Note: the PDK is modified. The flow below ran on IHP SG13G2 with a modified .lib file, in which the cells' delays, pin capacitances and power were randomly rescaled. The results are therefore not those of the original IHP SG13G2. The other PDK files (.lef, .gds, wire RC) are unchanged.

**src/rtl/parity_frame_tx.sv**
```systemverilog
// Serial frame transmitter: parallel words in over valid/ready, MSB-first serial out,
// optional even/odd parity bit appended to each frame.
module parity_frame_tx #(
    parameter int unsigned DATA_W    = 3,
    parameter bit          PARITY_EN = 1'b1,
    parameter bit          ODD       = 1'b0
) (
    input  logic              C,
    input  logic              NR,
    input  logic [DATA_W-1:0] DIN,
    input  logic              DIN_VLD,
    output logic              DIN_RDY,
    output logic              SOUT,
    output logic              SOUT_VLD,
    output logic              FRAME,
    output logic              BUSY
);

    localparam int unsigned FrameLen = DATA_W + 32'(PARITY_EN);
    localparam int unsigned CntW     = $clog2(FrameLen);
    localparam logic [CntW-1:0] LastData = CntW'(DATA_W - 1);

    typedef enum logic [1:0] {StIdle, StData, StPar} state_e;

    state_e              state_q;
    logic [DATA_W-1:0]   shift_q;
    logic [DATA_W-1:0]   hold_q;
    logic                hold_full_q;
    logic                par_q;
    logic [CntW-1:0]     cnt_q;
    logic                sout_q;
    logic                sout_vld_q;
    logic                frame_q;

    logic                accept;
    logic                last_bit;
    logic                load_now;
    logic [DATA_W-1:0]   load_word;

    always_comb begin
        accept    = DIN_VLD & ~hold_full_q;
        last_bit  = (state_q == StPar) |
                    ((state_q == StData) & (cnt_q == LastData) & ~PARITY_EN);
        // A held word always takes priority over DIN when a new frame starts.
        load_word = hold_full_q ? hold_q : DIN;
        load_now  = ((state_q == StIdle) & accept) | (last_bit & (hold_full_q | accept));
    end

    always_ff @(posedge C or negedge NR) begin
        if (!NR) begin
            state_q     <= StIdle;
            shift_q     <= '0;
            hold_q      <= '0;
            hold_full_q <= 1'b0;
            par_q       <= 1'b0;
            cnt_q       <= '0;
            sout_q      <= 1'b0;
            sout_vld_q  <= 1'b0;
            frame_q     <= 1'b0;
        end else begin
            frame_q <= 1'b0;
            if (load_now) begin
                // First bit goes straight to SOUT; shifter keeps the remaining bits.
                state_q    <= StData;
                sout_q     <= load_word[DATA_W-1];
                shift_q    <= load_word << 1;
                par_q      <= (^load_word) ^ ODD;
                cnt_q      <= '0;
                sout_vld_q <= 1'b1;
                frame_q    <= 1'b1;
            end else if (last_bit) begin
                state_q    <= StIdle;
                sout_q     <= 1'b0;
                sout_vld_q <= 1'b0;
                cnt_q      <= '0;
            end else if (state_q == StData) begin
                cnt_q <= cnt_q + 1'b1;
                if (cnt_q == LastData) begin
                    state_q <= StPar;
                    sout_q  <= par_q;
                end else begin
                    sout_q  <= shift_q[DATA_W-1];
                    shift_q <= shift_q << 1;
                end
            end

            if (hold_full_q && load_now) begin
                hold_full_q <= 1'b0;
            end else if (accept && !load_now) begin
                hold_q      <= DIN;
                hold_full_q <= 1'b1;
            end
        end
    end

    assign DIN_RDY  = ~hold_full_q;
    assign SOUT     = sout_q;
    assign SOUT_VLD = sout_vld_q;
    assign FRAME    = frame_q;
    assign BUSY     = (state_q != StIdle) | hold_full_q;

endmodule

```
**config.mk**
```make
export PLATFORM = ihp-sg13g2
export DESIGN_NAME = parity_frame_tx
export DESIGN_NICKNAME = d
export VERILOG_FILES = /design/src/rtl/parity_frame_tx.sv
export SDC_FILE = /design/constraint.sdc
export NUM_CORES = 1
export LEC_CHECK = 0
export BUFFER_PORTS_ARGS = -buffer_cell sg13g2_buf_4
export CAP_MARGIN = 30
export CORE_AREA = 22 22 85 88
export DETAILED_ROUTE_END_ITERATION = 12
export DIE_AREA = 0 0 107 110
export LIB_FILES = /design/modified/sg13g2_stdcell_typ_1p20V_25C.lib
export PLACE_DENSITY = 0.51
export SYNTH_ARGS = -nofsm -noshare
export SYNTH_HDL_FRONTEND = slang
export SYNTH_SLANG_ARGS = --single-unit
```
**constraint.sdc**
```tcl
create_clock -name C -period 2.2 [get_ports C]
set_input_delay 0.66 -clock C [delete_from_list [all_inputs] [get_ports C]]
set_output_delay 0.66 -clock C [all_outputs]
set_load 0.02 [all_outputs]
```
**ihp-sg13g2_excerpts/config.mk**
```make
# Excerpt of ihp-sg13g2/config.mk
# The design's config.mk overrides what is set with ?=.
export DONT_USE_CELLS += \
sg13g2_lgcp_1 \
sg13g2_sighold \
sg13g2_slgcp_1 \
sg13g2_dfrbp_2
export CORE_MARGIN ?= 17.5
export PLACE_DENSITY ?= 0.65
export MIN_ROUTING_LAYER    ?= Metal2
export MAX_ROUTING_LAYER    ?= Metal5
```
**ihp-sg13g2_excerpts/tech.lef**
```lef
# Excerpt of ihp-sg13g2/lef/sg13g2_tech.lef
LAYER Metal2
  TYPE ROUTING ;
  DIRECTION VERTICAL ;
  PITCH 0.48 ;
  WIDTH 0.20 ;
END Metal2
LAYER Metal3
  TYPE ROUTING ;
  DIRECTION HORIZONTAL ;
  PITCH 0.42 ;
  WIDTH 0.20 ;
END Metal3
LAYER Metal4
  TYPE ROUTING ;
  DIRECTION VERTICAL ;
  PITCH 0.48 ;
  WIDTH 0.20 ;
END Metal4
LAYER Metal5
  TYPE ROUTING ;
  DIRECTION HORIZONTAL ;
  PITCH 0.42 ;
  WIDTH 0.20 ;
END Metal5
# Excerpt of ihp-sg13g2/lef/sg13g2_stdcell.lef
SITE CoreSite
  CLASS CORE ;
  SIZE 0.48 BY 3.78 ;
END CoreSite
```
**ihp-sg13g2_excerpts/setRC.tcl**
```tcl
# Excerpt of ihp-sg13g2/setRC.tcl
# kohm/um and pF/um, for estimates until the routed wires are extracted.
set_layer_rc -layer Metal2 -resistance 2.53519E-03 -capacitance 1.69121E-04
set_layer_rc -layer Metal3 -resistance 1.54329E-03 -capacitance 1.82832E-04
set_layer_rc -layer Metal4 -resistance 6.31424E-04 -capacitance 1.66454E-04
set_layer_rc -layer Metal5 -resistance 6.84051E-04 -capacitance 8.57431E-05
set_wire_rc -signal -resistance 2.07259E-03 -capacitance 1.73072E-04
set_wire_rc -clock -resistance 2.48603E-03 -capacitance 1.44812E-04
```
**ihp-sg13g2_excerpts/modified/cells.lib**
```liberty
/* Modified .lib (not the original IHP SG13G2 values) */
/* An excerpt, not the whole library; the values are the modified ones that the flow read. It holds,
   for a selection of cell families, the type with the most total area after synthesis of the first
   run. It also covers part of the worst setup path after synthesis of the first run. Some of that
   path's arcs have their delay table, with only the index points near the path's slews and loads.
   Further tables are examples, with their first few index points only. Other cells, attributes and
   tables are omitted. */
/* /design/modified/sg13g2_stdcell_typ_1p20V_25C.lib (modified) */
library (sg13g2_stdcell_typ_1p20V_25C) {
  delay_model : table_lookup;
  capacitive_load_unit (1,pf);
  leakage_power_unit : "1pW";
  time_unit : "1ns";
  voltage_unit : "1V";
  input_threshold_pct_fall : 50;
  input_threshold_pct_rise : 50;
  nom_voltage : 1.2;
  output_threshold_pct_fall : 50;
  output_threshold_pct_rise : 50;
  slew_lower_threshold_pct_fall : 20;
  slew_lower_threshold_pct_rise : 20;
  slew_upper_threshold_pct_fall : 80;
  slew_upper_threshold_pct_rise : 80;
  power_lut_template (POWER_7x7ds1) {
    variable_1 : input_transition_time;
    variable_2 : total_output_net_capacitance;
  }
  lu_table_template (TIMING_DELAY_7x7ds1) {
    variable_1 : input_net_transition;
    variable_2 : total_output_net_capacitance;
  }
  power_lut_template (passive_POWER_7x1ds1) {
    variable_1 : input_transition_time;
  }
  cell (sg13g2_a22oi_1) {
    area : 10.8486;
    cell_leakage_power : 51.3801;
    pin (Y) {
      direction : "output";
      function : "!((A1*A2)+(B1*B2))";
      timing () {
        related_pin : "A1";
        timing_sense : negative_unate;
        timing_type : combinational;
        cell_rise (TIMING_DELAY_7x7ds1) {
          index_1 ("0.0186, 0.0966");
          index_2 ("0.001, 0.0234, 0.039");
          values ( \
            "0.0659719, 0.226371, 0.336404", \
            "0.100074, 0.267004, 0.377492" \
          );
        }
      }
    }
    pin (A1) {
      direction : "input";
      capacitance : 0.00316568;
    }
    pin (A2) {
      direction : "input";
      capacitance : 0.0031576;
    }
    pin (B1) {
      direction : "input";
      capacitance : 0.00309863;
    }
    pin (B2) {
      direction : "input";
      capacitance : 0.0030757;
    }
  }
  cell (sg13g2_and3_1) {
    area : 12.7008;
    cell_leakage_power : 117.33;
    pin (X) {
      direction : "output";
      function : "(A*B*C)";
      timing () {
        related_pin : "A";
        timing_sense : positive_unate;
        timing_type : combinational;
        cell_rise (TIMING_DELAY_7x7ds1) {
          index_1 ("0.0186, 0.0966, 0.174");
          index_2 ("0.001, 0.0234");
          values ( \
            "0.113275, 0.20854", \
            "0.153342, 0.249251", \
            "0.18251, 0.280353" \
          );
        }
      }
    }
    pin (A) {
      direction : "input";
      capacitance : 0.00243429;
    }
    pin (B) {
      direction : "input";
      capacitance : 0.00241383;
    }
    pin (C) {
      direction : "input";
      capacitance : 0.00242158;
    }
  }
  cell (sg13g2_buf_1) {
    area : 7.2576;
    pin (X) {
      direction : "output";
      function : "A";
      timing () {
        related_pin : "A";
        timing_sense : positive_unate;
        timing_type : combinational;
        cell_fall (TIMING_DELAY_7x7ds1) {
          index_1 ("0.0186, 0.0966, 0.174");
          index_2 ("0.0234, 0.039");
          values ( \
            "0.105733, 0.139919", \
            "0.139293, 0.173543", \
            "0.160195, 0.194552" \
          );
        }
      }
    }
    pin (A) {
      direction : "input";
      capacitance : 0.00205968;
    }
  }
  cell (sg13g2_buf_4) {
    area : 14.5152;
    pin (X) {
      direction : "output";
      function : "A";
      timing () {
        related_pin : "A";
        timing_sense : positive_unate;
        timing_type : combinational;
        cell_fall (TIMING_DELAY_7x7ds1) {
          index_1 ("0.0186, 0.0966, 0.174");
          index_2 ("0.001, 0.0936, 0.156");
          values ( \
            "0.0611957, 0.124113, 0.158818", \
            "0.0978482, 0.161754, 0.196612", \
            "0.122034, 0.187985, 0.222812" \
          );
        }
      }
    }
    pin (A) {
      direction : "input";
      capacitance : 0.00336896;
    }
  }
  cell (sg13g2_buf_8) {
    area : 23.5872;
    cell_leakage_power : 477.956;
    pin (X) {
      direction : "output";
      function : "A";
    }
    pin (A) {
      direction : "input";
      capacitance : 0.00779486;
    }
  }
  cell (sg13g2_dfrbpq_1) {
    area : 48.9888;
    cell_leakage_power : 224.627;
    pin (Q) {
      direction : "output";
      function : "IQ";
      timing () {
        related_pin : "CLK";
        timing_sense : non_unate;
        timing_type : rising_edge;
        cell_fall (TIMING_DELAY_7x7ds1) {
          index_1 ("0.0186, 0.0966, 0.174");
          index_2 ("0.001, 0.0234, 0.039");
          values ( \
            "0.132685, 0.179841, 0.209609", \
            "0.165029, 0.212294, 0.242179", \
            "0.186772, 0.234012, 0.263864" \
          );
        }
      }
    }
    pin (CLK) {
      direction : "input";
      capacitance : 0.0026035;
      internal_power () {
        rise_power (passive_POWER_7x1ds1) {
          index_1 ("0.0186, 0.0966, 0.174");
          values ( \
            "0.00762229, 0.00735574, 0.00737396" \
          );
        }
      }
    }
    pin (D) {
      direction : "input";
      capacitance : 0.00133444;
    }
    pin (RESET_B) {
      direction : "input";
      capacitance : 0.00478146;
    }
    ff (IQ,IQN) {
      clear : "RESET_B'";
      clocked_on : "CLK";
      next_state : "D";
    }
  }
  cell (sg13g2_inv_1) {
    area : 5.4432;
    cell_leakage_power : 24.5712;
    pin (Y) {
      direction : "output";
      function : "!(A)";
      timing () {
        related_pin : "A";
        timing_sense : negative_unate;
        timing_type : combinational;
        cell_rise (TIMING_DELAY_7x7ds1) {
          index_1 ("0.0186, 0.0966");
          index_2 ("0.001, 0.0234");
          values ( \
            "0.0255002, 0.105272", \
            "0.0493934, 0.15795" \
          );
        }
      }
    }
    pin (A) {
      direction : "input";
      capacitance : 0.00272408;
    }
  }
  cell (sg13g2_mux2_1) {
    area : 18.144;
    cell_leakage_power : 105.926;
    pin (X) {
      direction : "output";
      function : "(!S*A0)+(S*A1)";
      timing () {
        related_pin : "A0";
        timing_sense : positive_unate;
        timing_type : combinational;
        cell_rise (TIMING_DELAY_7x7ds1) {
          index_1 ("0.0186, 0.0966, 0.174");
          index_2 ("0.001, 0.0234");
          values ( \
            "0.0902045, 0.170837", \
            "0.130753, 0.211765", \
            "0.158346, 0.240378" \
          );
        }
      }
      internal_power () {
        related_pin : "S";
        rise_power (POWER_7x7ds1) {
          index_1 ("0.0186, 0.0966, 0.174");
          index_2 ("0.001, 0.0234");
          values ( \
            "0.00816909, 0.00851163", \
            "0.00808689, 0.00841206", \
            "0.00805881, 0.00832026" \
          );
        }
      }
    }
    pin (A0) {
      direction : "input";
      capacitance : 0.0030308;
    }
    pin (A1) {
      direction : "input";
      capacitance : 0.00314422;
    }
    pin (S) {
      direction : "input";
      capacitance : 0.00550484;
    }
  }
  cell (sg13g2_nand2_1) {
    area : 7.2576;
    cell_leakage_power : 65.8089;
    pin (Y) {
      direction : "output";
      function : "!(A*B)";
      timing () {
        related_pin : "A";
        timing_sense : negative_unate;
        timing_type : combinational;
        cell_rise (TIMING_DELAY_7x7ds1) {
          index_1 ("0.0186, 0.0966");
          index_2 ("0.001, 0.0234, 0.039");
          values ( \
            "0.031578, 0.120736, 0.180833", \
            "0.0607508, 0.180023, 0.242264" \
          );
        }
      }
    }
    pin (A) {
      direction : "input";
      capacitance : 0.00268391;
    }
    pin (B) {
      direction : "input";
      capacitance : 0.00276965;
    }
  }
  cell (sg13g2_nor2b_2) {
    area : 12.7008;
    cell_leakage_power : 159.893;
    pin (Y) {
      direction : "output";
      function : "!(A+!B_N)";
      timing () {
        related_pin : "A";
        timing_sense : negative_unate;
        timing_type : combinational;
        cell_rise (TIMING_DELAY_7x7ds1) {
          index_1 ("0.0186, 0.0966");
          index_2 ("0.001, 0.0468");
          values ( \
            "0.0411673, 0.22367", \
            "0.0687491, 0.271006" \
          );
        }
      }
    }
    pin (A) {
      direction : "input";
      capacitance : 0.00578508;
    }
    pin (B_N) {
      direction : "input";
      capacitance : 0.00273408;
    }
  }
  cell (sg13g2_o21ai_1) {
    area : 9.072;
    cell_leakage_power : 55.7216;
    pin (Y) {
      direction : "output";
      function : "!((A1+A2)*B1)";
      timing () {
        related_pin : "A1";
        timing_sense : negative_unate;
        timing_type : combinational;
        cell_rise (TIMING_DELAY_7x7ds1) {
          index_1 ("0.0186, 0.0966, 0.174");
          index_2 ("0.001, 0.0234");
          values ( \
            "0.0648363, 0.216918", \
            "0.0924879, 0.248351", \
            "0.110467, 0.275252" \
          );
        }
      }
      internal_power () {
        related_pin : "B1";
        rise_power (POWER_7x7ds1) {
          index_1 ("0.0186, 0.0966");
          index_2 ("0.001, 0.0234");
          values ( \
            "0.00210589, 0.0027445", \
            "0.00191518, 0.002451" \
          );
        }
      }
    }
    pin (A1) {
      direction : "input";
      capacitance : 0.00330412;
    }
    pin (A2) {
      direction : "input";
      capacitance : 0.00327379;
    }
    pin (B1) {
      direction : "input";
      capacitance : 0.00314544;
    }
  }
  cell (sg13g2_or3_1) {
    area : 12.7008;
    cell_leakage_power : 81.6884;
    pin (X) {
      direction : "output";
      function : "(A+B+C)";
      timing () {
        related_pin : "C";
        timing_sense : positive_unate;
        timing_type : combinational;
        cell_fall (TIMING_DELAY_7x7ds1) {
          index_1 ("0.0186, 0.0966");
          index_2 ("0.001, 0.0234");
          values ( \
            "0.15657, 0.26043", \
            "0.196414, 0.30118" \
          );
        }
      }
    }
    pin (A) {
      direction : "input";
      capacitance : 0.00241263;
    }
    pin (B) {
      direction : "input";
      capacitance : 0.0023507;
    }
    pin (C) {
      direction : "input";
      capacitance : 0.00223486;
    }
  }
  cell (sg13g2_xnor2_1) {
    area : 14.5152;
    cell_leakage_power : 136.337;
    pin (Y) {
      direction : "output";
      function : "!(A^B)";
      timing () {
        related_pin : "A";
        timing_sense : non_unate;
        timing_type : combinational;
        cell_rise (TIMING_DELAY_7x7ds1) {
          index_1 ("0.0186, 0.0966, 0.174");
          index_2 ("0.001, 0.0234, 0.039");
          values ( \
            "0.0587478, 0.201328, 0.298455", \
            "0.0884928, 0.23607, 0.333589", \
            "0.106971, 0.266076, 0.364438" \
          );
        }
      }
    }
    pin (A) {
      direction : "input";
      capacitance : 0.00489096;
    }
    pin (B) {
      direction : "input";
      capacitance : 0.00442683;
    }
  }
}
```
# results with the modified .lib
[Yosys cells after proc, flatten, opt, wreduce, memory -nomap -nowiden]
Cells that the tools add are included.
Word-level totals
  word-level logic and storage cells: 58
  register bits: 15
Operators by class
  equality and inequality tests: 5
  reduce and logical (&&, ||, !) cells: 14
  mux-type cells: 21
  $add $sub $neg: 1
  bitwise operators: 8
Operators with widths (number)
  $mux W3: 5
  $mux W2: 7
  $mux W1: 9
  $reduce_bool A2 Y1: 4
  $reduce_bool A3 Y1: 2
  $eq A2 B2 Y1 const B: 2
  $reduce_and A2 Y1: 2
  $and A1 B1 Y1: 3
  $or A1 B1 Y1: 3
  $reduce_and A3 Y1: 1
  $reduce_xor A3 Y1: 1
  $add A2 B1 Y2 const B: 1
  $eq A2 B1 Y1 const B: 1
  $logic_and A1 B1 Y1: 2
  $logic_not A2 Y1: 1
  $ne A2 B1 Y1 const B: 1
  $ne A2 B2 Y1 const B: 1
  $not A1 Y1: 2
  $logic_not A1 Y1: 1

[Depth between registers and ports, before layout]
Gate-level depths: netlist of the first run.
  depth after elaboration: 9
  mapped depth: 5
  mapped depth without buffers: 4

[Least setup slack after synthesis of the first run]
OpenSTA, ideal clock, no wires.
  path type: register to output
  start: register state_q[0]
  end: output BUSY
  slack: 0.925 ns
  arrival: 0.615 ns
  cell stages (with the launch flop): 4
  data required time: 1.540 ns
  path through: dfrbpq_1 buf_4 buf_1 or3_1
Between the ends
  word-level cells in the longest chain between the ends: 2
Ends and longest elaborated chain
  start: declaration: RTL line 25  | state_e state_q;
  start signal: assignment: RTL line 51  | state_q <= StIdle;
  start signal: assignment: RTL line 64  | state_q <= StData;
  start signal: assignment: RTL line 72  | state_q <= StIdle;
  $reduce_bool A2 Y1: RTL line 100  | assign BUSY = (state_q != StIdle) | hold_full_q;
  $or A1 B1 Y1: RTL line 100
  end: declaration: RTL line 16  | output logic BUSY
No other way between the ends.

[Worst setup path after layout of the first run]
  start: register hold_full_q
  end: output DIN_RDY
Between the ends
  word-level cells in the longest chain between the ends: 1
Ends and longest elaborated chain
  start: declaration: RTL line 28  | logic hold_full_q;
  start signal: assignment: RTL line 54  | hold_full_q <= 1'b0;
  start signal: assignment: RTL line 88  | hold_full_q <= 1'b0;
  start signal: assignment: RTL line 91  | hold_full_q <= 1'b1;
  $not A1 Y1: RTL line 96  | assign DIN_RDY = ~hold_full_q;
  end: declaration: RTL line 12  | output logic DIN_RDY,
No other way between the ends.

[The excerpt's cells in the synthesized netlist of the first run]
Cells by type
  dfrbpq_1: number 14, total area 685.8 um2
  mux2_1: number 9, total area 163.3 um2
  o21ai_1: number 8, total area 72.6 um2
  buf_8: number 2, total area 47.2 um2
  xnor2_1: number 3, total area 43.5 um2
  a22oi_1: number 3, total area 32.5 um2
  nand2_1: number 4, total area 29.0 um2
  nor2b_2: number 2, total area 25.4 um2
  inv_1: number 3, total area 16.3 um2
  buf_4: number 1, total area 14.5 um2
  and3_1: number 1, total area 12.7 um2
  or3_1: number 1, total area 12.7 um2
  buf_1: number 1, total area 7.3 um2
  other types (14): number 19, total area 196.0 um2
  all cells: number 71, total area 1358.9 um2

[Worst setup path after synthesis of the first run, arc by arc]
OpenSTA, ideal clock, no wires.
Launch
  path type: register to output
  clock arrival at the launching flip-flop: 0.0000 ns
Arc by arc
  dfrbpq_1: arc CLK to Q, transitions rise to fall, slew at the input 0.0000 ns, output load 0.0032 pF, cell delay 0.1297 ns, arrival at the output 0.1297 ns
  buf_4: arc A to X, transitions fall to fall, slew at the input 0.0180 ns, output load 0.0253 pF, cell delay 0.0774 ns, arrival at the output 0.2071 ns
  buf_1: arc A to X, transitions fall to fall, slew at the input 0.0334 ns, output load 0.0289 pF, cell delay 0.1241 ns, arrival at the output 0.3312 ns
  or3_1: arc C to X, transitions fall to fall, slew at the input 0.0943 ns, output load 0.0200 pF, cell delay 0.2841 ns, arrival at the output 0.6153 ns
End of the path
  arrival: 0.6153 ns
  data required time: 1.5400 ns
  slack: 0.9247 ns

# results with the modified .lib
==> results of run 1 <==
-- cells by family after synthesis --
group,count (synthesis),synth area share (%)
muxes,10,13.5
DFF,14,50.5
AOI/OAI and AO/OA,15,11.5
xor gates and xnor gates,3,3.20
and+or+nand+nor,21,14.6
buffers and inverters,8,6.81
-- how the worst min path moves through the flow --
| stage | start | endpoint | slack (ns) |
|---|---|---|---|
| after floorplan | shift_q[1] | shift_q[1] | 0.25 |
| after global placement | shift_q[1] | shift_q[1] | 0.26 |
| after detailed placement | shift_q[1] | shift_q[1] | 0.27 |
| after CTS | shift_q[1] | shift_q[1] | 0.29 |
| after global routing | shift_q[1] | shift_q[1] | 0.31 |
| final | shift_q[1] | shift_q[1] | 0.29 |
-- synth_stat cells --
| library cell | n |
|---|---|
| sg13g2_nand2_2 | 1 |
| sg13g2_nor3_1 | 2 |
| sg13g2_mux2_2 | 1 |
| sg13g2_or3_1 | 1 |
| sg13g2_inv_1 | 3 |
| sg13g2_nor2b_1 | 2 |
| sg13g2_a221oi_1 | 1 |
| sg13g2_and2_1 | 1 |
| sg13g2_a21oi_2 | 1 |
| sg13g2_dfrbpq_1 | 14 |
| sg13g2_nor2b_2 | 2 |
| sg13g2_a22oi_1 | 3 |
| sg13g2_buf_8 | 2 |
| sg13g2_and3_1 | 1 |
| sg13g2_a21oi_1 | 1 |
| sg13g2_buf_4 | 1 |
| sg13g2_o21ai_1 | 8 |
| sg13g2_a21o_1 | 1 |
| sg13g2_nor2_1 | 2 |
| sg13g2_nand3_1 | 1 |
| sg13g2_inv_2 | 1 |
| sg13g2_nand2_1 | 4 |
| sg13g2_buf_1 | 1 |
| sg13g2_nand2b_1 | 3 |
| sg13g2_xnor2_1 | 3 |
| sg13g2_nor2_2 | 1 |
| sg13g2_mux2_1 | 9 |
-- placed cells by master, fill, tap and decap left out --
cell type / instances
sg13g2_a21oi_1: 1
sg13g2_o21ai_1: 8
sg13g2_nand3_1: 1
sg13g2_nor3_1: 2
sg13g2_nor2b_1: 2
sg13g2_inv_1: 3
sg13g2_a21o_1: 1
sg13g2_or3_1: 1
sg13g2_nor2_2: 1
sg13g2_nand2_2: 1
sg13g2_mux2_1: 9
sg13g2_buf_2: 3
sg13g2_nand2_1: 4
sg13g2_nand2b_1: 3
sg13g2_nor2_1: 2
sg13g2_buf_4: 10
sg13g2_and3_1: 1
sg13g2_xnor2_1: 3
sg13g2_a21oi_2: 1
sg13g2_mux2_2: 1
sg13g2_nor2b_2: 2
sg13g2_and2_1: 1
sg13g2_buf_1: 5
sg13g2_dfrbpq_1: 14
sg13g2_a221oi_1: 1
sg13g2_a22oi_1: 3
sg13g2_inv_2: 1
-- per-layer routing --
metal,wire length (µm),track usage [%],vias up
Metal1,-,-,283
Metal2,1010,5.64,235
Metal3,1120,5.25,0
Metal4,0,0,0
Metal5,0,0,-
-- registers in the layout, summed over array words and instances (netlist names) --
name / count
FRAME: 1
cnt_q: 2
hold_full_q: 1
SOUT: 1
SOUT_VLD: 1
hold_q: 3
shift_q: 2
state_q: 2
par_q: 1
-- report_power, final --
group	internal (mW)	total, mW	switching, mW
clock network	0.0336	0.0831	0.0495
registers	0.332	0.377	0.0452
logic	0.177	0.341	0.163
total	0.543	0.801	0.258
-- metrics by stage --
step	util, %	std cells
finish	37.1	85
global route	37.1	85
CTS	37.1	85
floorplan	-	71
detailed placement	36.4	82
global placement	36.4	82
-- area by class of cell --
class,instances,area share (%)
inverters,4,1.57
repair buffers,15,12.1
flip-flops and latches,14,45.8
multi-input cells,49,38.7
clock buffers,3,1.82
-- critical path, stage by stage (launching register included) --
cell and delay, ns:
sg13g2_dfrbpq_1 0.18, sg13g2_buf_1 0.19, sg13g2_inv_2 0.11, sg13g2_buf_4 0.11
==> impl_results.md, run 1 <==
* Filler cell count in the final layout at 267
* DRC errors left at 0
* Worst flop-to-flop path endpoint: shift_q[2]
* Later-pin clock latency in the skew report at 0.18 ns
* Count of input and output buffers at 10
* Setup crit end kind: output pin
* Cts hold-fix bufs at 0
* Setup slack on the worst flop-to-flop path at 1.14 ns
* Number of sinks driven by the clock tree at 14
* Placed cell areas at 1470 µm²
* Clock skew after layout at 0.00924 ns
* Cell area after synthesis at 1360 µm²
* Synth Net Count at 77
* Clock Root Buffer: sg13g2_buf_2
* Number of cells traversed by the worst hold path at 2
* Distinct cells, synth at 27
* Nets@finish at 93
* Max-slew violation total from the final report at 0
* Final RePlAce weighted congestion at 0.483
* Total Negative Setup Slacks at 0 ns
* Leakage component of the power at about 67 nW
* Detailed placer's ending HPWL at 1660 µm
* Worst Hold Slack at 0.287 ns
* Library cell occupying the most area in the post-synthesis netlist: sg13g2_dfrbpq_1
* Maximum resistive drop on vdd at 4.49 mV
* Vias per std cell at 6.09
* Mean routed wirelength per cell at 25.0 µm
* Post-Syn Instances at 71
* Antenna violations before repair at 0
* Clock transition time at the flip-flop clock pins of the worst setup and hold paths at 0.08 ns
* Post-CTS repair timing setup buffer count at 0
* Detailed router's first-iteration violation count at 40
* Avg Synthesized Cell Area at 19.1 µm²
* Number of rows created at floorplan at 17
* End point of the critical path: DIN_RDY
* First-pass GRT wire length at 3400 µm
* Warning count from the yosys run at 1
* Number of max-fanout violations in the final report at 0
* Number of well taps at 0
* Share of the synthesized area in the top cell type at between 50 and 60%
* Longest Clk Path Bufs at 2
* Fin worst setup slack at 0.780 ns
* Sequential cell area fraction in the yosys report at between 50% and 60%
* PnR Total Power at around 800 µW
* Die area at 11800 µm²
* Seq cells post-synth at 14
* DRT Pass-1 Iters at 2
* Resize count post-CTS at 0
* Relative slew slack at 91.8%
* Area of all placed cells without fillers at 1500 µm²
* Status: finished, final reports clean
* Die Y at 110 µm
* Length in cells of the worst reg-to-reg path at 4
* Transition time at the pin with the least slew margin at 0.205 ns
* Count of max-cap constraint violations at 0
* Critical setup path kind: reg2out
* Worst reg2reg startpoint: hold_full_q
* Worst min path class: reg2reg
* Setup slack after placement at 0.805 ns
* Launching element type of the critical path: register
* Final clock period utilization by the worst path at 64.5%
* Global-route congestion overflow total at 0
* Horiz. Die Dim at 107 µm
* Proportion of layout cells with a drive suffix above 1 at 23.5%
* Unrepaired setup endpoints after global routing: false
* Total core area at 4040 µm²
* Total wire length after detailed routing at 2130 µm
* Final setup violating endpoints at 0
* I/O pin total at 11
* Storage element area at between 600 and 700 µm²
* P&R area growth vs syn at 10.3%
* Initial Utilization at 33.6%
* Worst setup path startpoint: hold_full_q
* Number of levels in the clock H-tree at 1
* Footprint of the multi-input gates at 581 µm²
* Total power per unit cell area at 534 nW/µm²
* Pin count of the biggest net entering global routing at 9
* Antenna-violating nets left at 0
* CTS tree: done
* CTS Buf Count at 3
* Hold violation count in the final report at 0
* Main area contributors after synthesis: sg13g2_dfrbpq_1 (50%), sg13g2_mux2_1 (12%), sg13g2_o21ai_1 (5.3%)
* Via total after detailed routing at 518
* Total inserted antenna cells at 0
* GR Util All Layers at about 2.7%
* Largest fanout on the critical path at 8
* Data required, critical path at 1.54 ns
* Achievable clock frequency at 0.704 GHz
* Number of global-route vias before repair at between 500 and 600
* Fin crit period at 1.42 ns
* Worst Path Arrival at 0.76 ns
(Power assumes the default switching activity.)
==> run 2, diff against run 1 <==
Settings changed: ABC_AREA set to 1, PLACE_DENSITY 0.51 to 0.5.
Clock period 2.2 ns to 1.4 ns, I/O delays scaled along.
# results with the modified .lib
==> impl_results.md, run 2 <==
* Relative slew slack at between 90 and 100%
* Critical setup path kind: reg2out
* Sequential cell area fraction in the yosys report at 52.5%
* Final clock period utilization by the worst path at between 70% and 80%
* Setup slack after placement at 0.171 ns
* Number of well taps at 0
* Die area at 11800 µm²
* Count of max-cap constraint violations at 0
* Mean routed wirelength per cell at 21.4 µm
* Proportion of layout cells with a drive suffix above 1 at 19.0%
* Status: finished, final reports clean
* Initial Utilization at 32.3%
* Commonest cells in the synthesized netlist: sg13g2_dfrbpq_1 (14), sg13g2_nand2_1 (13), sg13g2_o21ai_1 (12)
* GR Util All Layers at between 2 and 3%
* Fin worst setup slack at 0.295 ns
* Longest Clk Path Bufs at 2
* Number of cells traversed by the worst hold path at 2
* CTS Buf Count at 3
* I/O pin total at 11
* Clock Root Buffer: sg13g2_buf_2
* DRC errors left at 0
* Data required, critical path at about 0.98 ns
* Resize count post-CTS at 0
* Post-Syn Instances at 86
* Warning count from the yosys run at 1
* Achievable clock frequency at 0.905 GHz
* Share of the synthesized area in the top cell type at between 50% and 60%
* Distinct cells, synth at 21
* Post-CTS repair timing setup buffer count at 0
* Clock skew after layout at about 0.0042 ns
* Number of sinks driven by the clock tree at 14
* CTS tree: done
* Most frequent standard cell in the layout excluding fill and tap cells: sg13g2_dfrbpq_1
* Most common flop cell mapped by yosys: sg13g2_dfrbpq_1
* Total wire length after detailed routing at 2140 µm
* Number of rows created at floorplan at 17
* Cts hold-fix bufs at 0
* Die Y at 110 µm
* Worst min path class: reg2reg
* Number of flip-flops in the largest register at 3
* Final RePlAce weighted congestion at ~0.47
* First-pass GRT wire length at 3590 µm
* Filler cell count in the final layout at roughly 270
* Nets@finish at 108
* Seq cells post-synth at 14
* Launching element type of the critical path: register
* Avg Synthesized Cell Area at 15.2 µm²
* Total power per unit cell area at 892 nW/µm²
* Number of global-route vias before repair at 587
* Pin count of the biggest net entering global routing at 9
* Transition time at the pin with the least slew margin at 0.234 ns
* Length in cells of the worst reg-to-reg path at 6
* Global-route congestion overflow total at 0
* Synth Net Count at slightly above 90
* Setup crit end kind: output pin
* Cell area after synthesis at 1310 µm²
* Final setup violating endpoints at 0
* Area of all placed cells without fillers at 1490 µm²
* Placed cell areas at around 1500 µm²
* Detailed placer's ending HPWL at about 1700 µm
* Unrepaired setup endpoints after global routing: false
* Total inserted antenna cells at 0
* Library cell with the highest instance count after synthesis: sg13g2_dfrbpq_1
* DRT Pass-1 Iters at 4
* Max-slew violation total from the final report at 0
* Largest fanout on the critical path at 5
* Horiz. Die Dim at 107 µm
* P&R area growth vs syn at 13.7%
* Antenna violations before repair at 0
* Library cell occupying the most area in the post-synthesis netlist: sg13g2_dfrbpq_1
* Main area contributors after synthesis: sg13g2_dfrbpq_1 (53%), sg13g2_o21ai_1 (8.3%), sg13g2_nand2_1 (7.2%)
* Storage element area at 686 µm²
* Worst Path Arrival at 0.68 ns
* Fin crit period at 1.10 ns
* Number of max-fanout violations in the final report at 0
* Footprint of the multi-input gates at 510 µm²
* Total Negative Setup Slacks at 0 ns
* Maximum resistive drop on vdd at 2.31 mV
* Hold violation count in the final report at 0
* Vias per std cell at 5.81
* Clock transition time at the flip-flop clock pins of the worst setup and hold paths at 0.08 ns
* Leakage component of the power at between 60 and 70 nW
* Later-pin clock latency in the skew report at 0.17 ns
* Commonest cells after routing, fill and taps aside: sg13g2_dfrbpq_1 (14), sg13g2_nand2_1 (13), sg13g2_o21ai_1 (12)
* Via total after detailed routing at 581
* Number of levels in the clock H-tree at 1
* Antenna-violating nets left at 0
* Detailed router's first-iteration violation count at 8
* Count of input and output buffers at 10
* Register with the most flip-flops: hold_q
* Total core area at 4040 µm²
==> run 2: cell types whose count changed after synthesis, sizes merged, moves of 2 or more <==
cell and delta:
nand3 +5, inv +10, a21oi +3, a22oi -2
nor2 +5, mux2 -10, xnor2 -2, buf -3
nor2b -2, nand2 +9, o21ai +4
==> run 2: final cells by class <==
cell class                 count  area share (%)
clock buffer                   3            1.83
inverter                      14            6.96
multi-input combinational     57            34.3
sequential                    14            46.2
timing repair buffer          12            10.7
==> run 2: per-stage QoR <==
stage / utilization [%] / power (mW) / std cells / hold slack, ns
floorplan: - / 1.01 / 86 / 0.252
global placement: 36.1 / 1.21 / 97 / 0.264
detailed placement: 36.1 / 1.21 / 97 / 0.268
CTS: 36.8 / 1.35 / 100 / 0.287
global route: 36.8 / 1.43 / 100 / 0.302
finish: 36.8 / 1.33 / 100 / 0.285
==> run 2: kinds of logic after synthesis <==
family,Yosys count,share of synthesized area [%]
buffers and inverters,15,8.47
AOI/OAI and AO/OA,20,14.6
xor gates and xnor gates,2,2.22
DFF,14,52.5
and+or+nand+nor,35,22.2
==> run 2: routing by layer <==
layer	global-route usage, %	routed length (µm)	up-vias	share of wire [%]
Metal1	-	-	316	-
Metal2	6.99	1120	261	52
Metal4	0	23	0	1.1
Metal3	4.68	1000	4	47
Metal5	0	0	-	0
==> run 2: report_power, final <==
| group | switching (mW) | internal [mW] |
|---|---|---|
| Clock | 0.0775 | 0.0528 |
| Sequential | 0.0889 | 0.544 |
| Combinational | 0.308 | 0.255 |
| Total | 0.475 | 0.851 |
==> run 2: worst paths after layout <==
kind	from	to	slack, ns
setup / recovery	state_q[0]	BUSY	0.30
hold / removal	hold_q[1]	hold_q[1]	0.29
setup reg to reg	state_q[0]	par_q	0.38
hold reg to reg	hold_q[1]	hold_q[1]	0.29
max in group asynchronous	NR	hold_full_q	0.70
min in group asynchronous	NR	par_q	0.44
==> run 2: critical path, stage by stage, from the launching register on <==
cell	delay [ns]
sg13g2_dfrbpq_1	0.24
sg13g2_inv_8	0.05
sg13g2_nand3_1	0.12
sg13g2_buf_4	0.11
==> run 3, diff against run 2 <==
Settings changed: ABC_AREA 1 to 0, PLACE_DENSITY 0.5 to 0.53.
Clock period 1.4 ns to 0.96 ns, I/O delays scaled along.
# results with the modified .lib
==> impl_results.md, run 3 (synthesis results as in run 1) <==
* Vias per std cell at 6.07
* Total power per unit cell area at 1230 nW/µm²
* DRC errors left at 0
* Metal3 routed WL at 1140 µm
* DRT Pass-1 Iters at 2
* Clock skew after layout at 0.0134 ns
* Later-pin clock latency in the skew report at 0.18 ns
* P&R area growth vs syn at 19.8%
* Count of input and output buffers at 10
* CTS tree: done
* Number of flip-flops in the largest register at 3
* Detail Route Metal4 WL at 0 µm
* I/O pin total at 11
* Number of global-route vias before repair at 626
* Longest Clk Path Bufs at 2
* Unrepaired setup endpoints after global routing: true
* Die Y at 110 µm
* Number of levels in the clock H-tree at 1
* Worst Hold Slack at 0.298 ns
* Metal2 wire length at 1090 µm
* Gate power share at 46.6%
* Fin crit period at between 0.9 and 1 ns
* GR Util All Layers at 2.94%
* Failing checks: negative setup slack
* Commonest cells after routing, fill and taps aside: sg13g2_buf_1 (13), sg13g2_dfrbpq_1 (12), sg13g2_mux2_1 (9), sg13g2_buf_4 (9), sg13g2_o21ai_1 (8)
* Setup slack on the worst flop-to-flop path at 0.02 ns
* Filler cell count in the final layout at 250
* Fin worst setup slack at -0.0169 ns
* End point of the critical path: BUSY
* Hold violation count in the final report at 0
* Global-route congestion overflow total at 0
* Via total after detailed routing at 583
* Status: finished with violations
* Placed cell areas at approximately 1600 µm²
* Reg power frac at between 40% and 50%
* Horiz. Die Dim at 107 µm
* Achievable clock frequency at about 1.0 GHz
* Maximum resistive drop on vdd at just under 6 mV
* CTS Buf Count at 3
* Detailed router's first-iteration violation count at between 50 and 60
* Switching fraction of total power at 31.0%
* Worst setup path startpoint: state_q[1]
* Number of max-fanout violations in the final report at 0
* Worst flop-to-flop path endpoint: shift_q[2]
* Critical setup path kind: reg2out
* Data required, critical path at 0.67 ns
* Final setup violating endpoints at 1
* Total core area at 4040 µm²
* Worst reg2reg startpoint: state_q[1]
* Proportion of layout cells with a drive suffix above 1 at 27.1%
* Initial Utilization at around a third
* Relative slew slack at between 90% and 100%
* Internal power at 1.38 mW
* Clock Root Buffer: sg13g2_buf_2
* Clock transition time at the flip-flop clock pins of the worst setup and hold paths at 0.08 ns
* Total inserted antenna cells at 0
* Total wire length after detailed routing at 2230 µm
* Mean routed wirelength per cell at 23.2 µm
* Worst Path Arrival at just under 0.7 ns
* Count of max-cap constraint violations at 0
* Total Negative Setup Slacks at -0.0169 ns
* Most frequent standard cell in the layout excluding fill and tap cells: sg13g2_buf_1
* Leakage component of the power at 66.7 nW
* Number of rows created at floorplan at 17
* Antenna-violating nets left at 0
* Cts hold-fix bufs at 0
* Final RePlAce weighted congestion at 0.473
* Detailed placer's ending HPWL at 1770 µm
* First-pass GRT wire length at between 3000 and 4000 µm
* Die area at roughly 12000 µm²
* Net load switching power at about 620 µW
* Largest fanout on the critical path at 2
* Number of sinks driven by the clock tree at 14
* Nets@finish at 104
* Transition time at the pin with the least slew margin at 0.161 ns
* Max-slew violation total from the final report at 0
* Power share of the clock group at about a tenth
* Antenna violations before repair at 0
* Launching element type of the critical path: register
* Register with the most flip-flops: hold_q
* Pin count of the biggest net entering global routing at 9
* Final clock period utilization by the worst path at 102%
* Number of well taps at 0
* Length in cells of the worst reg-to-reg path at 5
* Worst min path class: in2async
* Setup crit end kind: output pin
* Area of all placed cells without fillers at 1630 µm²
run 3: what timing repair did:
item	4_1_cts	5_1_grt
resized for setup	5	1
pin swaps	1	0
setup buffers	2	0
endpoints found under the setup margin	1	4
run 3: cell type report:
type / count / area, µm² / share of cell area (%)
sequential: 14 / 689 / 42.4
multi-input combinational: 49 / 581 / 35.7
timing repair buffer: 26 / 305 / 18.7
clock buffer: 3 / 27.2 / 1.67
inverter: 4 / 25.4 / 1.56
run 3: metal layers:
layer | up-vias | part of all wire (%) | GRT usage (%)
Metal3 | 0 | 51 | 5.38
Metal5 | - | 0 | 0
Metal2 | 274 | 49 | 6.45
Metal4 | 0 | 0 | 0
Metal1 | 309 | - | -
run 3: worst min path at each step:
stage                           from    endpoint  slack (ns)  cells past startpoint
after CTS                         NR   hold_q[0]        0.30                      1
after floorplan           shift_q[1]  shift_q[1]        0.25                      2
after global routing              NR   hold_q[0]        0.29                      1
after detailed placement  shift_q[1]  shift_q[1]        0.28                      2
final                             NR   hold_q[0]        0.30                      1
after global placement    shift_q[1]  shift_q[1]        0.28                      2
run 3: through the flow:
| stage | cells | util, % | total power [mW] | setup slack (ns) |
|---|---|---|---|---|
| floorplan | 71 | - | 1.51 | 0.0567 |
| global placement | 91 | 38.5 | 1.76 | -0.0313 |
| detailed placement | 91 | 38.5 | 1.75 | -0.0144 |
| CTS | 96 | 40.2 | 2.01 | -0.0271 |
| global route | 96 | 40.3 | 2.13 | -0.0597 |
| finish | 96 | 40.3 | 2.00 | -0.0169 |
run 3: power by group through the flow:
| stage | clock [mW] | sequential [mW] | combinational [mW] |
|---|---|---|---|
| floorplan | 0 | 0.874 | 0.634 |
| global placement | 0 | 0.883 | 0.876 |
| detailed placement | 0 | 0.882 | 0.873 |
| CTS | 0.196 | 0.875 | 0.935 |
| global route | 0.214 | 0.896 | 1.02 |
| finish | 0.192 | 0.873 | 0.931 |
run 3: critical path: stages, from the launching register on:
cell and delay, ns:
sg13g2_dfrbpq_2 0.18, sg13g2_buf_8 0.07, sg13g2_or3_1 0.19, sg13g2_buf_8 0.09
